[src/rtl/bus_arbiter_if.sv]
// Request/grant bundle between the crossbar masters and the arbiter.
// The master side drives requests and the mask; the slave side returns ownership.
interface bus_arbiter_if #(
  parameter int N   = 16,
  parameter int IDW = $clog2(N)
);
  logic [N-1:0]   request;
  logic [N-1:0]   req_mask;
  logic [N-1:0]   grant;
  logic           grant_valid;
  logic [IDW-1:0] grant_id;
  logic [15:0]    hold_cnt;

  modport master (
    output request,
    output req_mask,
    input  grant,
    input  grant_valid,
    input  grant_id,
    input  hold_cnt
  );

  modport slave (
    input  request,
    input  req_mask,
    output grant,
    output grant_valid,
    output grant_id,
    output hold_cnt
  );
endinterface

[src/rtl/bus_arbiter.sv]
// Round-robin crossbar arbiter: one owner per transaction,
// with an idle bubble between owners and a saturating hold counter.
module bus_arbiter #(
  parameter int N   = 16,
  parameter int IDW = $clog2(N)
) (
  input logic          clk,
  input logic          rst_n,
  bus_arbiter_if.slave bus
);

  typedef enum logic {
    IDLE,
    OWN
  } state_t;

  state_t         state;
  logic [IDW-1:0] last_id;
  logic [N-1:0]   gnt;
  logic           gnt_vld;
  logic [IDW-1:0] gnt_id;
  logic [15:0]    cnt;

  logic [N-1:0]   elig;
  logic           sel_found;
  logic [IDW-1:0] sel;
  logic [IDW-1:0] idx;

  assign elig = bus.request & bus.req_mask;

  // Find the first eligible master above last_id, wrapping at N.
  always_comb begin
    sel_found = 1'b0;
    sel       = '0;
    idx       = '0;
    for (int k = 1; k <= N; k++) begin
      idx = last_id + IDW'(k);
      if (!sel_found && elig[idx]) begin
        sel_found = 1'b1;
        sel       = idx;
      end
    end
  end

  // Ownership FSM; all outputs are registered here.
  always_ff @(posedge clk) begin
    if (!rst_n) begin
      state   <= IDLE;
      last_id <= IDW'(N - 1);
      gnt     <= '0;
      gnt_vld <= 1'b0;
      gnt_id  <= '0;
      cnt     <= '0;
    end else begin
      unique case (state)
        IDLE: begin
          if (sel_found) begin
            state   <= OWN;
            gnt     <= {{(N-1){1'b0}}, 1'b1} << sel;
            gnt_vld <= 1'b1;
            gnt_id  <= sel;
            last_id <= sel;
            cnt     <= 16'd1;
          end
        end
        OWN: begin
          if (!bus.request[gnt_id]) begin
            state   <= IDLE;
            gnt     <= '0;
            gnt_vld <= 1'b0;
            gnt_id  <= '0;
            cnt     <= '0;
          end else if (cnt != 16'hFFFF) begin
            cnt <= cnt + 16'd1;
          end
        end
        default: begin
          state   <= IDLE;
          gnt     <= '0;
          gnt_vld <= 1'b0;
          gnt_id  <= '0;
          cnt     <= '0;
        end
      endcase
    end
  end

  assign bus.grant       = gnt;
  assign bus.grant_valid = gnt_vld;
  assign bus.grant_id    = gnt_id;
  assign bus.hold_cnt    = cnt;

  a_onehot: assert property (@(posedge clk) $onehot0(gnt));

endmodule

[src/flat_wrapper.sv]
// flat-port wrapper written by rule: the top's interface ports become plain ports
module bus_arbiter_flat 
#(
  parameter int N   = 16,
  parameter int IDW = $clog2(N)
)
  (clk, rst_n, bus_request, bus_req_mask, bus_grant, bus_grant_valid, bus_grant_id, bus_hold_cnt);
  bus_arbiter_if #(.N(N), .IDW(IDW)) bus_i ();
  input logic clk;
  input logic rst_n;
  input wire logic [$bits(bus_i.request)-1:0] bus_request;
  input wire logic [$bits(bus_i.req_mask)-1:0] bus_req_mask;
  output wire logic [$bits(bus_i.grant)-1:0] bus_grant;
  output wire logic [$bits(bus_i.grant_valid)-1:0] bus_grant_valid;
  output wire logic [$bits(bus_i.grant_id)-1:0] bus_grant_id;
  output wire logic [$bits(bus_i.hold_cnt)-1:0] bus_hold_cnt;
  assign bus_i.request = bus_request;
  assign bus_i.req_mask = bus_req_mask;
  assign bus_grant = bus_i.grant;
  assign bus_grant_valid = bus_i.grant_valid;
  assign bus_grant_id = bus_i.grant_id;
  assign bus_hold_cnt = bus_i.hold_cnt;
  bus_arbiter #(.N(N), .IDW(IDW)) u_core (.clk(clk), .rst_n(rst_n), .bus(bus_i));
endmodule
[config.mk]
export PLATFORM = ihp-sg13g2
export DESIGN_NAME = bus_arbiter_flat
export DESIGN_NICKNAME = d
export VERILOG_FILES = /design/src/rtl/bus_arbiter_if.sv /design/src/rtl/bus_arbiter.sv /design/src/flat_wrapper.sv
export SDC_FILE = /design/constraint.sdc
export NUM_CORES = 1
export LEC_CHECK = 0
export BUFFER_PORTS_ARGS = -buffer_cell sg13g2_buf_2
export CAP_MARGIN = 25
export CORE_UTILIZATION = 30
export DETAILED_ROUTE_END_ITERATION = 10
export GPL_ROUTABILITY_DRIVEN = 1
export PLACE_DENSITY_LB_ADDON = 0.08
export SLEW_MARGIN = 20
export SYNTH_ARGS = -nofsm -noshare
export SYNTH_HDL_FRONTEND = slang
export SYNTH_SLANG_ARGS = --single-unit
export TNS_END_PERCENT = 20
[constraint.sdc]
create_clock -name clk -period 2.7 [get_ports clk]
set_input_delay 0.135 -clock clk [delete_from_list [all_inputs] [get_ports clk]]
set_output_delay 0.135 -clock clk [all_outputs]
set_load 0.05 [all_outputs]
==> results of run 1 <==
cells in the mapped netlist (5+ instances only):
library cell,instances
a21o_1,12
a21oi_1,46
a221oi_1,20
a22oi_1,28
and2_1,38
and3_1,6
and4_1,7
buf_1,25
buf_2,22
buf_4,17
buf_8,5
dfrbpq_1,42
inv_1,13
mux2_1,26
mux4_1,28
nand2_1,71
nand2b_1,8
nand3_1,30
nand3b_1,18
nand4_1,16
nor2_1,48
nor2b_1,9
nor3_1,18
nor4_1,13
o21ai_1,72
or2_1,13
xnor2_1,7
how the worst max path moves through the flow:
stage	startpoint	endpoint	slack, ns	depth (start not counted)
after detailed placement	u_core.last_id[0]	u_core.bus.grant[10]	-0.12	13
after floorplan	u_core.bus.hold_cnt[0]	u_core.bus.hold_cnt[7]	0.53	14
final	u_core.last_id[1]	u_core.bus.grant[10]	0.12	14
after global routing	u_core.last_id[1]	u_core.bus.grant[10]	-0.01	14
after global placement	u_core.last_id[0]	u_core.bus.grant[10]	-0.11	13
after CTS	u_core.last_id[2]	u_core.bus.grant[10]	0.07	13
layout make-up:
| cell class | instances | area (um2) | area share |
|---|---|---|---|
| multi-input cells | 553 | 6398 | 0.5980 |
| flip-flops and latches | 42 | 2061 | 0.1927 |
| repair buffers | 187 | 1593 | 0.1489 |
| tie cells | 42 | 304.8 | 0.02849 |
| clock buffers | 9 | 212.3 | 0.01984 |
| inverters | 16 | 96.16 | 0.008989 |
| clock inverters | 6 | 32.66 | 0.003053 |
report_power, final:
part,switching [mW],total (mW),internal (mW)
Clock,0.170,0.423,0.251
Sequential,0.0993,1.11,1.02
Combinational,2.24,3.85,1.61
Total,2.51,5.39,2.87
per-stage QoR:
stage	setup slack [ns]	instances
3_5_place_dp	-0.1156	820
5_1_grt	-0.01432	855
6_report	0.1234	855
3_3_place_gp	-0.1072	820
4_1_cts	0.07178	840
2_1_floorplan	0.5279	725
state kept, by name, indices dropped and copies added, names as in the netlist:
signal                  flops
u_core.bus.grant_valid      1
u_core.state                1
u_core.last_id              4
u_core.bus.grant_id         4
u_core.bus.grant           16
u_core.bus.hold_cnt        16
critical path, cell delays in order (launching register included):
cell and delay, ns:
dfrbpq_1 0.30, buf_2 0.19, buf_1 0.13, and2_1 0.12
xnor2_1 0.19, mux2_1 0.21, mux2_1 0.15, and4_1 0.14
nand4_1 0.07, a221oi_1 0.10, nor4_1 0.26, and4_1 0.27
nand3_1 0.11, buf_4 0.10, o21ai_1 0.09
logic make-up (layout without fill, tap and decap cells):
group                     after synthesis  in the layout  share of synthesized area
other                                   1             42                  0.0007711
buffers and inverters                  88            218                     0.1039
DFF                                    42             42                     0.2186
AOI/OAI and AO/OA                     178            178                     0.1930
xor gates and xnor gates                8              8                    0.01234
muxes                                  54             54                     0.1635
and+or+nand+nor                       313            313                     0.3079
metal layers:
| layer | GRT usage | vias to the layer above | wire length (um) |
|---|---|---|---|
| Metal2 | 0.2144 | 2848 | 14570 |
| Metal4 | 0.004623 | 0 | 1738 |
| Metal1 | - | 2865 | - |
| Metal3 | 0.1335 | 211 | 12980 |
| Metal5 | 0 | - | 0 |
timing repair:
item / 4_1_cts / 5_1_grt
setup buffers: 5 / 15
setup endpoints to repair: 17 / 40
hold endpoints to repair: 0 / 0
gates resized for setup: 2 / 8
pin swaps: 3 / 6
==> flow_metrics.tcl, run 1 <==
set metrics [dict create \
    grt_pass1_wl_um 43520 \
    tap_cells 0 \
    htreeDepth 3 \
    drive_above_1_share 0.1567 \
    holdPathEnd "u_core.last_id[1]" \
    syn_area_per_cell_um2 13.76 \
    cp.required_ns 2.74 \
    worst_pin_slew_ns 0.3710 \
    arrival_ns 2.62 \
    dieHeight_um 212.1 \
    drtPass1Iterations 4 \
    nFillCells 2118 \
    antenna_found_initial 0 \
    fin_skew_ns 0.004069 \
    vias_per_cell 6.929 \
    mostFrequentLayoutCell "buf_2" \
    min_from "rst_n" \
    coreArea_mm2 0.03071 \
    ys_ff_latch 42 \
    ioPinCount 71 \
    total_power_mw 5.388 \
    utilization 0.3483 \
    synthCells 684 \
    drt-total-wl_um 29290 \
    finalSetupViolCount 0 \
    rows 46 \
    maxSlewViolCount 0 \
    cap_violations 0 \
    grt_pass1_vias 5841 \
    worstSetupPathType "reg2reg" \
    dieArea_mm2 0.04500 \
    yosys.area.top_type "dfrbpq_1" \
    grt_max_degree 9 \
    p_per_area_mw_per_mm2 503.7 \
    area_delta_synth_final_pct 13.65 \
    drv_fanout 0 \
    root_buffer "buf_8" \
    synth_top_area_frac 0.2186 \
    final_area_mm2 0.01070 \
    fmaxAchievable_mhz 388.1 \
    drtIter0Drc 455 \
    outcome "completed" \
    layout_common_cells "buf_2, buf_1, o21ai_1" \
    reg2reg_to "u_core.bus.grant[10]" \
    hold_path.class "in2reg" \
    dpl.hpwl_um 24550 \
    finalCritPeriodShare 0.9543 \
    place.gp.congestion 0.5691 \
    wl_per_cell_um 34.25 \
    initial_core_util 0.3065 \
    nets 885 \
    ff2ff_setup_slack_ns 0.12 \
    syn_area_mm2 0.009413 \
    die_w_um 212.1 \
    remaining_drc_errors 0 \
    overflow 0 \
    cts_tree "built" \
    clkLatencyLatePin_ns 0.18 \
    io_buffers 70 \
    rr_startpoint "u_core.last_id[1]" \
    setup_tns_ns 0 \
    ant_nets 0 \
    p_leak_nw 1279 \
    crit_path_end_kind "flip-flop" \
    synthFlopType "dfrbpq_1" \
    cp-start-kind "flip-flop" \
    yosysWarnings 1 \
    hold_violations 0 \
    clockBufferDepth 2 \
    hold_ws_ns 0.1352 \
    clkTransAtPathRegs_ns 0.03 \
    path_max_fanout 8 \
    min_period_ns 2.577 \
    irDropWorstVdd_uv 7210 \
    vias 5924 \
    seq_area_frac_synth 0.2186 \
    holdPathStages 2 \
    antenna_cells 0 \
    cts_buffers 9 \
    clkSinkCount 42 \
    place_area_mm2 0.01024 \
    synth.area.top_cells "dfrbpq_1, mux4_1, o21ai_1" \
    rr_worst_depth 14 \
    hold_buffers 0 \
    relSlewSlack 0.8520 \
    track_usage 0.08589 \
    synthDistinctLibCells 40 \
]
Power figures use the tool's default switching activity.
==> inputs of run 2 (changes only) <==
CORE_UTILIZATION = 55   (was 30)
==> run 2 against run 1 <==
Against the previous run:
- largest power group unchanged
- critical path type unchanged
- wire length fell by 14%
- combinational power shrank 2%
- sequential power hardly changed
- worst setup slack worse by 0.027 ns
- core utilization increased by 28 points
- non-clock buffer count is 15 lower
- clock skew grew 0.012 ns
- highest routed layer is now Metal5
==> flow_metrics.tcl, run 2 (synthesis gave the netlist of run 1 again) <==
set metrics [dict create \
    path_depth 15 \
    drv_fanout 0 \
    fmaxAchievable_mhz 384.2 \
    tap_cells 0 \
    initial_core_util 0.5610 \
    cpMostUsedCell "buf_1" \
    antenna_cells 0 \
    relSlewSlack 0.8414 \
    ioPinCount 71 \
    io_buffers 70 \
    dieArea_mm2 0.02750 \
    overflow 0 \
    clockBufferDepth 2 \
    mostFrequentLayoutCell "buf_2" \
    final_area_mm2 0.01057 \
    rsz0062_at_grt "yes" \
    cp.required_ns 2.76 \
    drive_above_1_share 0.1619 \
    crit_path_end_kind "flip-flop" \
    fin_cells 840 \
    hold_violations 0 \
    path_max_fanout 8 \
    grt_pass1_vias 5569 \
    rr_startpoint "u_core.last_id[2]" \
    outcome "completed" \
    place_ws_ns -0.08940 \
    clkLatencyLatePin_ns 0.24 \
    cts_buffers 9 \
    reg2reg_to "u_core.last_id[2]" \
    crit_buf_inv 7 \
    fin_skew_ns 0.01617 \
    endpoint "u_core.last_id[2]" \
    drtIter0Drc 716 \
    cp_top_family "simple AND/OR/NAND/NOR gates" \
    coreArea_mm2 0.01678 \
    dpl.hpwl_um 20620 \
    critPathMaxStageDelay_ns 0.25 \
    die_w_um 165.8 \
    area_delta_synth_final_pct 12.28 \
    finalSetupViolCount 0 \
    cts_tree "built" \
    vias_per_cell 7.331 \
    remaining_drc_errors 0 \
    track_usage 0.1200 \
    clkTransAtPathRegs_ns 0.06 \
    drt-total-wl_um 25310 \
    root_buffer "buf_4" \
    grt_pass1_wl_um 38310 \
    grt_max_degree 9 \
    p_per_area_mw_per_mm2 490.7 \
    min_period_ns 2.603 \
    worstSetupPathType "reg2reg" \
    setup_slack_ns 0.09686 \
    layout_common_cells "buf_2, o21ai_1, nand2_1, buf_1, nor2_1" \
    arrival_ns 2.66 \
    worst_pin_slew_ns 0.3977 \
    ant_nets 0 \
    irDropWorstVdd_uv 11280 \
    drtPass1Iterations 5 \
    crit_chain "inv_2, buf_1, mux4_1, a22oi_1, nand4_1, buf_1, buf_1, buf_1, buf_1, or2_1, a221oi_1, nand4_1, buf_1, nand2_1, nand3_1" \
    rr_worst_depth 15 \
    antenna_found_initial 0 \
    cp-start-kind "flip-flop" \
    clkSinkCount 42 \
    p_leak_nw 430.8 \
    hold_path.class "in2reg" \
    cap_violations 0 \
    hold_buffers 0 \
    maxSlewViolCount 0 \
    dp.cells 797 \
    finalCritPeriodShare 0.9641 \
    place_area_mm2 0.01007 \
    htreeDepth 3 \
    startpoint "u_core.last_id[2]" \
    rows 34 \
    dieHeight_um 165.8 \
    nets 870 \
    place.gp.congestion 0.6001 \
    vias 6158 \
    ff2ff_setup_slack_ns 0.1 \
    wl_per_cell_um 30.13 \
    crit_path_top_delay_cell "dfrbpq_1" \
]
run 2: report_power, final:
part,switching [mW],total [mW],internal [mW]
Combinational,2.18,3.79,1.62
Clock,0.165,0.295,0.130
Sequential,0.0871,1.10,1.01
Total,2.43,5.19,2.76
run 2: what timing repair did:
action	in CTS	in global routing
setup endpoints to repair	25	40
setup buffers	7	21
gates resized for setup	2	18
hold endpoints to repair	0	0
pin swaps	7	15
run 2: layout make-up:
type / instances / area [um2]
Clock buffer: 9 / 130.6
Clock inverter: 6 / 32.66
Fill cell: 953 / 6211
Inverter: 16 / 97.98
Multi-Input combinational cell: 553 / 6405
Sequential cell: 42 / 2061
Tie cell: 42 / 304.8
Timing Repair Buffer: 172 / 1537
run 2: routing by layer:
metal,wire length (um),track usage,vias to the layer above
Metal1,-,-,2835
Metal5,94,0,-
Metal2,11700,0.3146,2867
Metal4,2952,0.01084,14
Metal3,10570,0.1728,442
run 2: worst min path at each step:
stage,from,to,slack [ns],cells past startpoint
final,rst_n,u_core.last_id[1],0.07,2
after global routing,rst_n,u_core.last_id[1],0.08,2
after CTS,rst_n,u_core.last_id[1],0.06,2
after detailed placement,u_core.bus.grant[15],u_core.bus.grant[15],0.28,2
after global placement,u_core.bus.grant[3],u_core.bus.grant[3],0.27,2
after floorplan,rst_n,u_core.last_id[0],0.32,2
run 2: stage by stage:
step                        TNS, ns    util  hold WS, ns  power [mW]
after floorplan                   0       -       0.3160       3.858
after global placement    -0.007570  0.5998       0.2705       4.470
after detailed placement     -1.298  0.6002       0.2757       4.511
after CTS                         0  0.6144      0.06102       4.933
after global routing       -0.03178  0.6299      0.07599       5.479
final                             0  0.6299      0.07012       5.186
run 2: worst reg2reg max path, stage by stage (launching register included):
cell and delay, ns:
dfrbpq_1 0.25, inv_2 0.16, buf_1 0.17, mux4_1 0.25
a22oi_1 0.14, nand4_1 0.19, buf_1 0.11, buf_1 0.07
buf_1 0.07, buf_1 0.09, or2_1 0.18, a221oi_1 0.24
nand4_1 0.17, buf_1 0.10, nand2_1 0.05, nand3_1 0.19
